## src/rtl/mem_access_stage.sv

```systemverilog
// Memory-access pipeline stage: passes ALU results to WB and runs a req/ack data-memory access.
// Optional watchdog abort of hung accesses is enabled by defining MEM_TIMEOUT_EN.
module mem_access_stage #(
    parameter int unsigned DATA_W  = 16,
    parameter int unsigned ADDR_W  = 8,
    parameter int unsigned IR_W    = 16,
    parameter int unsigned TIMEOUT = 64
) (
    input  logic              clock,
    input  logic              reset,
    input  logic              run,
    input  logic [IR_W-1:0]   mem_ir,
    input  logic              is_load,
    input  logic              is_store,
    input  logic [DATA_W-1:0] reg_C,
    input  logic [DATA_W-1:0] smdr1,
    input  logic [DATA_W-1:0] d_rdata,
    input  logic              d_ack,
    output logic [IR_W-1:0]   wb_ir,
    output logic [DATA_W-1:0] reg_C1,
    output logic [ADDR_W-1:0] d_addr,
    output logic [DATA_W-1:0] d_wdata,
    output logic              d_we,
    output logic              d_req,
    output logic              stall,
    output logic              err
);

    if (ADDR_W > DATA_W || TIMEOUT < 2) begin : g_param_check
        $error("mem_access_stage: needs ADDR_W <= DATA_W and TIMEOUT >= 2");
    end

    typedef enum logic [0:0] {StIdle, StWait} state_e;

    state_e            state_q, state_d;
    logic [IR_W-1:0]   wb_ir_q, wb_ir_d;
    logic [DATA_W-1:0] reg_c1_q, reg_c1_d;
    logic [ADDR_W-1:0] d_addr_q, d_addr_d;
    logic [DATA_W-1:0] d_wdata_q, d_wdata_d;
    logic              d_we_q, d_we_d;
    logic              d_req_q, d_req_d;
    logic              access;
    logic              abort;

    assign access = run & (is_load | is_store);

`ifdef MEM_TIMEOUT_EN
    localparam int unsigned WdW = $clog2(TIMEOUT);
    localparam logic [WdW-1:0] WdLast = WdW'(TIMEOUT - 1);

    logic [WdW-1:0] wd_q, wd_d;
    logic           err_q, err_d;

    // Abort takes priority over a coincident ack.
    assign abort = (state_q == StWait) && (wd_q == WdLast);
    assign err_d = err_q | abort;

    always_comb begin
        wd_d = wd_q;
        if (state_q == StWait) begin
            if (abort || d_ack) begin
                wd_d = '0;
            end else begin
                wd_d = wd_q + WdW'(1);
            end
        end
    end

    always_ff @(posedge clock or negedge reset) begin
        if (!reset) begin
            wd_q  <= '0;
            err_q <= 1'b0;
        end else begin
            wd_q  <= wd_d;
            err_q <= err_d;
        end
    end

    assign err = err_q;
`else
    assign abort = 1'b0;
    assign err   = 1'b0;
`endif

    always_comb begin
        state_d   = state_q;
        wb_ir_d   = wb_ir_q;
        reg_c1_d  = reg_c1_q;
        d_addr_d  = d_addr_q;
        d_wdata_d = d_wdata_q;
        d_we_d    = d_we_q;
        d_req_d   = d_req_q;
        case (state_q)
            StIdle: begin
                if (access) begin
                    state_d   = StWait;
                    d_req_d   = 1'b1;
                    d_addr_d  = reg_C[ADDR_W-1:0];
                    d_wdata_d = smdr1;
                    d_we_d    = is_store;
                    wb_ir_d   = '0;
                end else if (run) begin
                    wb_ir_d  = mem_ir;
                    reg_c1_d = reg_C;
                end
            end
            StWait: begin
                if (abort) begin
                    state_d = StIdle;
                    d_req_d = 1'b0;
                    d_we_d  = 1'b0;
                    wb_ir_d = '0;
                end else if (d_ack) begin
                    state_d  = StIdle;
                    wb_ir_d  = mem_ir;
                    // d_we_q still records whether the access in flight is a store.
                    reg_c1_d = d_we_q ? reg_C : d_rdata;
                    d_req_d  = 1'b0;
                    d_we_d   = 1'b0;
                end
            end
            default: state_d = StIdle;
        endcase
    end

    always_ff @(posedge clock or negedge reset) begin
        if (!reset) begin
            state_q   <= StIdle;
            wb_ir_q   <= '0;
            reg_c1_q  <= '0;
            d_addr_q  <= '0;
            d_wdata_q <= '0;
            d_we_q    <= 1'b0;
            d_req_q   <= 1'b0;
        end else begin
            state_q   <= state_d;
            wb_ir_q   <= wb_ir_d;
            reg_c1_q  <= reg_c1_d;
            d_addr_q  <= d_addr_d;
            d_wdata_q <= d_wdata_d;
            d_we_q    <= d_we_d;
            d_req_q   <= d_req_d;
        end
    end

    assign stall   = ((state_q == StIdle) && access) || ((state_q == StWait) && !d_ack && !abort);
    assign wb_ir   = wb_ir_q;
    assign reg_C1  = reg_c1_q;
    assign d_addr  = d_addr_q;
    assign d_wdata = d_wdata_q;
    assign d_we    = d_we_q;
    assign d_req   = d_req_q;

endmodule

```

## config.mk

```make
export PLATFORM = ihp-sg13g2
export DESIGN_NAME = mem_access_stage
export DESIGN_NICKNAME = d
export VERILOG_FILES = /design/src/rtl/mem_access_stage.sv
export SDC_FILE = /design/constraint.sdc
export NUM_CORES = 1
export LEC_CHECK = 0
export ABC_AREA = 1
export BUFFER_PORTS_ARGS = -buffer_cell sg13g2_buf_4
export CAP_MARGIN = 15
export CORE_ASPECT_RATIO = 1.5
export CORE_UTILIZATION = 49
export CTS_CLUSTER_DIAMETER = 100
export DETAILED_ROUTE_END_ITERATION = 8
export PLACE_DENSITY = 0.82
export SYNTH_ARGS = -nofsm -noshare
export SYNTH_HDL_FRONTEND = slang
export SYNTH_SLANG_ARGS = --single-unit
```

## constraint.sdc

```tcl
create_clock -name clock -period 1.4 [get_ports clock]
set_clock_uncertainty 0.2 [all_clocks]
set_input_delay 0.28 -clock clock [delete_from_list [all_inputs] [get_ports clock]]
set_output_delay 0.28 -clock clock [all_outputs]
set_load 0.01 [all_outputs]
```

# Word level (Yosys, flattened, before mapping)
# Cells that the tools add are included.
[totals] reg_bits=59 in_bits=70 output_inout_bits=60 word_cells=40
[classes] eq_ne=5 mux=17 n_bitwise=3 reduce_logical=8
[op_table] operator="$mux W16" count=7
[op_table] operator="$pmux W16 S2" count=2
[op_table] operator="$ne A2 B2 Y1 const B" count=4
[op_table] operator="$pmux W1 S2" count=3
[op_table] operator="$reduce_and A2 Y1" count=3
[op_table] operator="$mux W1" count=5
[op_table] operator="$ne A3 B3 Y1 const B" count=1
[op_table] operator="$reduce_and A3 Y1" count=1
[op_table] operator="$logic_and A1 B1 Y1" count=2
[op_table] operator="$and A1 B1 Y1" count=1
[op_table] operator="$logic_not A1 Y1" count=1
[op_table] operator="$logic_or A1 B1 Y1" count=1
[op_table] operator="$not A1 Y1" count=1
[op_table] operator="$or A1 B1 Y1" count=1

# Depth between registers and ports, before layout
# Gate-level depths: netlist of the first run.
[logic_depth] depth_word=4 depth_mapped=8 ltp_nobuf=6

# Least setup slack after synthesis of the first run
# No wires, ideal clock.
[synth_path] path_kind="input port to flip-flop" start="input run" end="register wb_ir_q[0] (netlist: wb_ir[0])" setup_ps=117 t_arrival_ps=781 required_ps=1083 setup_slack_ps=302 cell_stages=7 n_path_buf=1 cell_sequence="inv_2 -> nor2_2 -> nor2_2 -> nor2_2 -> buf_8 -> nand2_2 -> nand2_1"
[synth_via] elab_chain_len=3 word_cells_on_any_way=5 cone_classes="1 x eq/ne; 2 x mux; 1 x bitwise; 1 x reduce/logical"
[synth_rtl] item="start: declaration" line="11" rtl="input logic run,"
[synth_rtl] item="$and A1 B1 Y1" line="45" rtl="assign access = run & (is_load | is_store);"
[synth_rtl] item="$mux W16 or $ne A3 B3 Y1 (tied branches)"
[synth_rtl] item="$pmux W16 S2 or $reduce_and A2 Y1 (tied branches)"
[synth_rtl] item="end signal: assignment" line="137" rtl="wb_ir_q <= wb_ir_d;"
[synth_rtl] item="end: declaration" line="36" rtl="logic [IR_W-1:0] wb_ir_q, wb_ir_d;"
# Several ways; a longest one is shown, not always the timed one.
# A chain may end at the register's enable or synchronous reset.

# Worst setup path after layout of the first run
[layout_path] start="register state_q" end="output stall"
[layout_via] elab_chain_len=3 word_cells_on_any_way=4 cone_classes="1 x bitwise; 3 x reduce/logical"
[layout_rtl] item="start: declaration" line="35" rtl="state_e state_q, state_d;"
[layout_rtl] item="start signal: assignment" line="128" rtl="state_q <= StIdle;"
[layout_rtl] item="start signal: assignment" line="136" rtl="state_q <= state_d;"
[layout_rtl] item="$not A1 Y1 (no line)"
[layout_rtl] item="$logic_and A1 B1 Y1" line="146" rtl="assign stall = ((state_q == StIdle) && access) || ((state_q == StWait) && !d_ack && !abort);"
[layout_rtl] item="$logic_or A1 B1 Y1 (*)" line="146"
[layout_rtl] item="end: declaration" line="25" rtl="output logic stall,"
# Mark *: on every way between the ends. The rest lies on a longest branch, timed or not.

==> results of run 1 <==
==> where the power goes <==
part / internal [mW] / total [mW] / switching, mW
Combinational: 0.747 / 1.35 / 0.602
Clock: 0.869 / 1.35 / 0.485
Sequential: 2.81 / 2.97 / 0.159
Total: 4.43 / 5.67 / 1.25
==> cell usage in the layout (no fill, tap or decap) <==
cell / count
dlygate4sd3_1: 44
tielo: 1
buf_1: 33
inv_2: 2
nand2_1: 142
nor2_2: 5
inv_1: 31
o21ai_1: 26
dfrbpq_2: 1
dfrbpq_1: 58
nor2_1: 1
nand2_2: 34
a21o_1: 1
buf_8: 18
buf_4: 132
buf_2: 8
inv_4: 1
==> Yosys cell counts <==
cell,number,area [sq um]
inv_1,26,141.5
dfrbpq_1,59,2890
nand2_2,33,359.3
nor2_2,5,54.43
tielo,1,7.258
buf_2,8,72.58
buf_4,1,14.52
buf_8,3,70.76
inv_4,1,10.89
inv_2,2,14.52
nand2_1,143,1038
o21ai_1,26,235.9
a21o_1,1,12.70
buf_1,2,14.52
nor2_1,1,7.258
==> state kept, by name, summed over array words and instances, names as in the netlist <==
register  count
reg_C1       16
d_addr        8
wb_ir        16
d_wdata      16
state_q       1
d_we          1
d_req         1
==> area by class of cell <==
| cell class | instances | area share, % |
|---|---|---|
| multi-input cells | 209 | 20.93 |
| clock buffers | 17 | 4.794 |
| inverters | 29 | 2.042 |
| clock inverters | 5 | 0.3329 |
| tie cells | 1 | 0.08877 |
| flip-flops and latches | 59 | 35.37 |
| repair buffers | 218 | 36.44 |
==> worst max-delay path: stages (launching register included) <==
cell and delay (ns):
dfrbpq_2 0.21, nor2_2 0.08, nand2_2 0.05, o21ai_1 0.06, buf_4 0.13
==> final timing paths <==
check | endpoint | depth (start not counted) | startpoint
max | stall | 4 | state_q$_DFF_PN0_
min in group asynchronous | d_addr[3]$_DFFE_PN0P_ | 2 | reset
max reg2reg | wb_ir[2]$_DFFE_PN0P_ | 8 | state_q$_DFF_PN0_
min | reg_C1[2]$_DFFE_PN0P_ | 5 | d_rdata[2]
min reg2reg | reg_C1[8]$_DFFE_PN0P_ | 2 | reg_C1[8]$_DFFE_PN0P_
max in group asynchronous | d_wdata[12]$_DFFE_PN0P_ | 4 | reset
==> cells by family (layout without fill, tap and decap cells) <==
kind of cell,Yosys count,in the layout
AND/OR/NAND/NOR,182,182
flip-flops,59,59
other,1,1
buffers and inverters,43,269
AO/OA/AOI/OAI,27,27
==> through the flow <==
| step | cell area (sq um) | util (%) | setup WS (ns) | hold WS, ns |
|---|---|---|---|---|
| after floorplan | 4944 | - | 0.3016 | 0.09600 |
| after global placement | 7004 | 70.96 | 0.1129 | 0.08494 |
| after detailed placement | 7011 | 71.03 | 0.002074 | 0.08680 |
| after CTS | 8161 | 82.68 | 0.03730 | 0.003849 |
| after global routing | 8176 | 82.83 | -0.006732 | 0.005478 |
| final | 8176 | 82.83 | 0.06351 | 0.008358 |
==> layer usage <==
metal | wire (um) | global-route usage, % | share of wire, % | up-vias
Metal1 | - | - | - | 1440
Metal2 | 8015 | 30.72 | 60 | 1230
Metal3 | 5122 | 13.77 | 38 | 57
Metal4 | 252 | 0 | 1.9 | 0
Metal5 | 0 | 0 | 0 | -
==> repair_timing <==
| item | CTS | global route |
|---|---|---|
| hold endpoints to repair | 45 | 0 |
| endpoints found under the setup margin | 1 | 1 |
| gates cloned | 0 | 0 |
| pin swaps | 1 | 2 |
| gates resized for setup | 2 | 0 |
| hold buffers | 44 | 0 |
| setup buffers | 1 | 2 |
==> results.tsv, run 1 <==
stage	metric	value	unit
clock_tree	cts_htree_levels	4	
setup_path	rrSetupSlack	0.08	ns
floorplan	pin_count	130	
min_path	hold_path.class	primary input to flop	
floorplan	core_area	9870	sq um
timing	finalHoldViolations	0	
cells_and_area	syn_to_final_growth	65.36	%
logic_synthesis	synth-compound-area-share	5.028	%
logic_synthesis	synth_mux_area_share	0	%
setup_path	crit_arrival	0.86	ns
logic_synthesis	syn_area	4944	sq um
floorplan	die_area	18490	sq um
timing	setup_viol	0	
logic_synthesis	synth-simple-area-share	29.50	%
place	place_inst	469	
setup_path	end_kind	output pin	
floorplan	tap_cells	0	
detailed_routing	vias_per_cell	5.069	
clock_tree	cts_root_buf	buf_4	
timing	rsz0062_at_grt	yes	
logic_synthesis	synth_comb_area_leader	simple AND/OR/NAND/NOR gates	
detailed_routing	first_iter_violations	95	
floorplan	fp.dieW	117.0	um
place	gp_congestion	0.5336	
timing	drv_fanout	1	
logic_synthesis	syn_nets	382	
global_routing	grt_pass1_vias	2845	
status	outcome	finished, violations left	
detailed_routing	drc_errors	0	
setup_path	cp_max_fo	4	
cells_and_area	drive_above_1_share	37.36	%
floorplan	fp-row-count	32	
setup_path	required	0.92	ns
logic_synthesis	yosysWarnings	1	
status	violations	fanout limit	
floorplan	fp.dieH	158.0	um
power	p_total	5.671	mW
logic_synthesis	synthDistinctLibCells	15	
logic_synthesis	syn_inst	312	
timing	min_period_over_period	95.46	%
cells_and_area	diodes	0	
power	ir_drop	0.008657	V
clock_tree	clk_pin_slew	0.03	ns
place	dp_hpwl	9.394	mm
global_routing	grt_usage	10.47	%
logic_synthesis	synth_seq_area_share	58.46	%
timing	fmax	0.7482	GHz
detailed_routing	postRouteAntennaNets	0	
logic_synthesis	synthXorXnorAreaFrac	0	%
logic_synthesis	avgSynthCellArea	15.85	sq um
power	power.leakage	197.9	nW
timing	relSlewSlack	91.62	%
global_routing	grt-ovfl-total	0	
timing	worst_pin_slew	0.2102	ns
setup_path	timing_worst_setup_path_type	flop to output pin	
cells_and_area	fill_cells	344	
floorplan	start_util	50.09	%
power	powerDensity	693.7	nW/um^2
global_routing	antenna_found_initial	0	
timing	setup_tns	0	ns
clock_tree	cts_tree	done	
cells_and_area	final_cells	538	
flow_run	cap_violations	0	
cells_and_area	regArea	2892	sq um
clock_tree	cts_buffers	17	
place	io_buffers	128	
logic_synthesis	ys_seq_elements	59	
global_routing	grt_pass1_wl	20.64	mm
clock_tree	clk_latency	0.33	ns
timing	post-route-min-period	1.336	ns
detailed_routing	wl_per_cell	24.89	um
cells_and_area	final_nets	605	
clock_tree	cts_buffer_depth	2	
timing	slew_viol_final	0	
detailed_routing	first_pass_iters	4	
detailed_routing	vias	2727	
setup_path	crit_path_start_kind	flop	
global_routing	grt_start_max_net_pins	17	
clock_tree	clock-sinks	59	
cells_and_area	multi_input_area	1711	sq um
detailed_routing	routed_wl	13.39	mm
(Power assumes the default switching activity.)
==> inputs of run 2 (changes only) <==
BUFFER_PORTS_ARGS = not set   (was -buffer_cell sg13g2_buf_4)
CORE_UTILIZATION = 52   (was 49)
DONT_BUFFER_PORTS = 1   (was not set)
PLACE_DENSITY = 0.7   (was 0.82)
clock period = 1.5 ns   (was 1.4 ns; I/O delays follow)
==> results.tsv, run 2 (synthesis results as in run 1) <==
stage	metric	value	unit	change
status	outcome	finished, violations left		
status	violations	fanout limit		
place	dp_hpwl	7.584	mm	-19%
floorplan	start_util	53.27	%	+3.2 points
detailed_routing	vias_per_cell	5.581		+10%
timing	rsz0062_at_grt	no		
clock_tree	cts_tree	done		
timing	fmax	0.7211	GHz	
min_path	min_from	run		
clock_tree	cts_setup_buffers	0		-1
detailed_routing	wl_per_cell	27.85	um	+12%
power	power.leakage	230.2	nW	+16%
global_routing	grt_pass1_vias	2384		-16%
timing	slew_viol_final	0		unchanged
cells_and_area	final_nets	480		-21%
clock_tree	cts_buffers	17		unchanged
floorplan	core_area	9281	sq um	-6.0%
cells_and_area	drive_above_1_share	16.46	%	-21 points
clock_tree	clk_latency	0.33	ns	about the same
detailed_routing	postRouteAntennaNets	0		unchanged
setup_path	cp_max_fo	4		unchanged
timing	post-route-min-period	1.387	ns	
timing	worst_pin_slew	0.2618	ns	+0.05160 ns
cells_and_area	syn_to_final_growth	32.73	%	
setup_path	regToRegStartpoint	state_q$_DFF_PN0_		
setup_path	required	1.00	ns	+0.08 ns
global_routing	grt_usage	9.317	%	-1.2 points
detailed_routing	vias	2305		-15%
floorplan	fp-row-count	31		-3.1%
timing	finalHoldViolations	0		unchanged
clock_tree	cts_root_buf	buf_4		
cells_and_area	diodes	0		unchanged
floorplan	pin_count	130		unchanged
timing	setup_tns	0	ns	unchanged
floorplan	die_area	17700	sq um	-4.3%
setup_path	crit_start	state_q$_DFF_PN0_		
power	ir_drop	0.01302	V	+50%
floorplan	tap_cells	0		unchanged
setup_path	end_kind	output pin		
global_routing	grt_pass1_wl	17.31	mm	-16%
clock_tree	clk_pin_slew	0.03	ns	about the same
place	gp_congestion	0.5264		-1.3%
power	powerDensity	724.6	nW/um^2	+4.5%
detailed_routing	first_iter_violations	125		+32%
detailed_routing	drc_errors	0		unchanged
clock_tree	clock-sinks	59		unchanged
setup_path	crit_arrival	0.89	ns	+0.03 ns
detailed_routing	first_pass_iters	4		unchanged
setup_path	timing_worst_setup_path_type	flop to output pin		
place	io_buffers	0		-100%
cells_and_area	regArea	2890	sq um	about the same
setup_path	crit_path_start_kind	flop		
power	p_total	4.755	mW	-16%
timing	relSlewSlack	89.56	%	-2.1 points
flow_run	cap_violations	0		unchanged
floorplan	fp.dieW	114.6	um	-2.1%
clock_tree	cts_buffer_depth	2		unchanged
global_routing	grt-ovfl-total	0		unchanged
timing	drv_fanout	2		+1
clock_tree	cts_htree_levels	4		unchanged
min_path	hold_path.class	primary input to flop		
cells_and_area	multi_input_area	1707	sq um	-0.21%
global_routing	antenna_found_initial	0		unchanged
timing	min_period_over_period	92.45	%	
cells_and_area	layout_common_cells	nand2_1 (143), dlygate4sd3_1 (68), dfrbpq_1 (59), nand2_2 (33), inv_1 (31)		
floorplan	fp.dieH	154.4	um	-2.3%
timing	setup_viol	0		unchanged
global_routing	grt_start_max_net_pins	60		+43
detailed_routing	routed_wl	11.50	mm	-14%
cells_and_area	final_common_cell	nand2_1		
cells_and_area	fill_cells	398		+16%
-- run 2: worst paths after layout --
kind | cells past startpoint | to | slack [ns]
min in group asynchronous | 2 | d_wdata[1]$_DFFE_PN0P_ | 0.45
worst max register to register | 8 | d_addr[4]$_DFFE_PN0P_ | 0.14
worst max-delay path | 3 | stall | 0.11
max in group asynchronous | 2 | wb_ir[14]$_DFFE_PN0P_ | 0.60
worst min register to register | 2 | reg_C1[10]$_DFFE_PN0P_ | 0.13
worst min-delay path | 4 | state_q$_DFF_PN0_ | 0.06
-- run 2: through the flow --
stage               hold WS [ns]  setup slack (ns)  std cells  area (sq um)  utilization (%)
detailed placement        0.1250            0.1606        322          4988            53.74
CTS                      -0.1225            0.1035        410          6485            69.87
global route             0.06055           0.03445        413          6563            70.71
floorplan                0.09600            0.3816        312          4944                -
finish                   0.06392            0.1132        413          6563            70.71
global placement          0.1216            0.1529        322          4988            53.74
-- run 2: what timing repair did --
action | CTS | global route
hold buffers | 66 | 3
gates resized for setup | 0 | 0
endpoints found under the hold margin | 118 | 60
-- run 2: cell type report --
type	instances	share of cell area [%]
Sequential cell	59	44.04
Clock buffer	17	5.972
Multi-Input combinational cell	209	26.02
Timing Repair Buffer	93	20.90
Tie cell	1	0.1106
Clock inverter	5	0.4147
Inverter	29	2.544
-- run 2: where the power goes --
part / switching [mW] / total, mW / internal, mW
sequential: 0.270 / 2.89 / 2.62
clock: 0.443 / 1.25 / 0.812
combinational: 0.317 / 0.606 / 0.289
-- run 2: routing by layer --
layer   routed length (um)  part of all wire, %  vias up  GRT usage, %
Metal1                   -                    -     1185             -
Metal2                6600                   57     1059         24.97
Metal3                4507                   39       61         12.92
Metal4                 393                  3.4        0        0.5717
Metal5                   0                    0        -             0
-- run 2: critical path, stage by stage (launching register included) --
cell and delay [ns]:
dfrbpq_1 0.24, nor2_2 0.11, nand2_1 0.10, o21ai_1 0.11
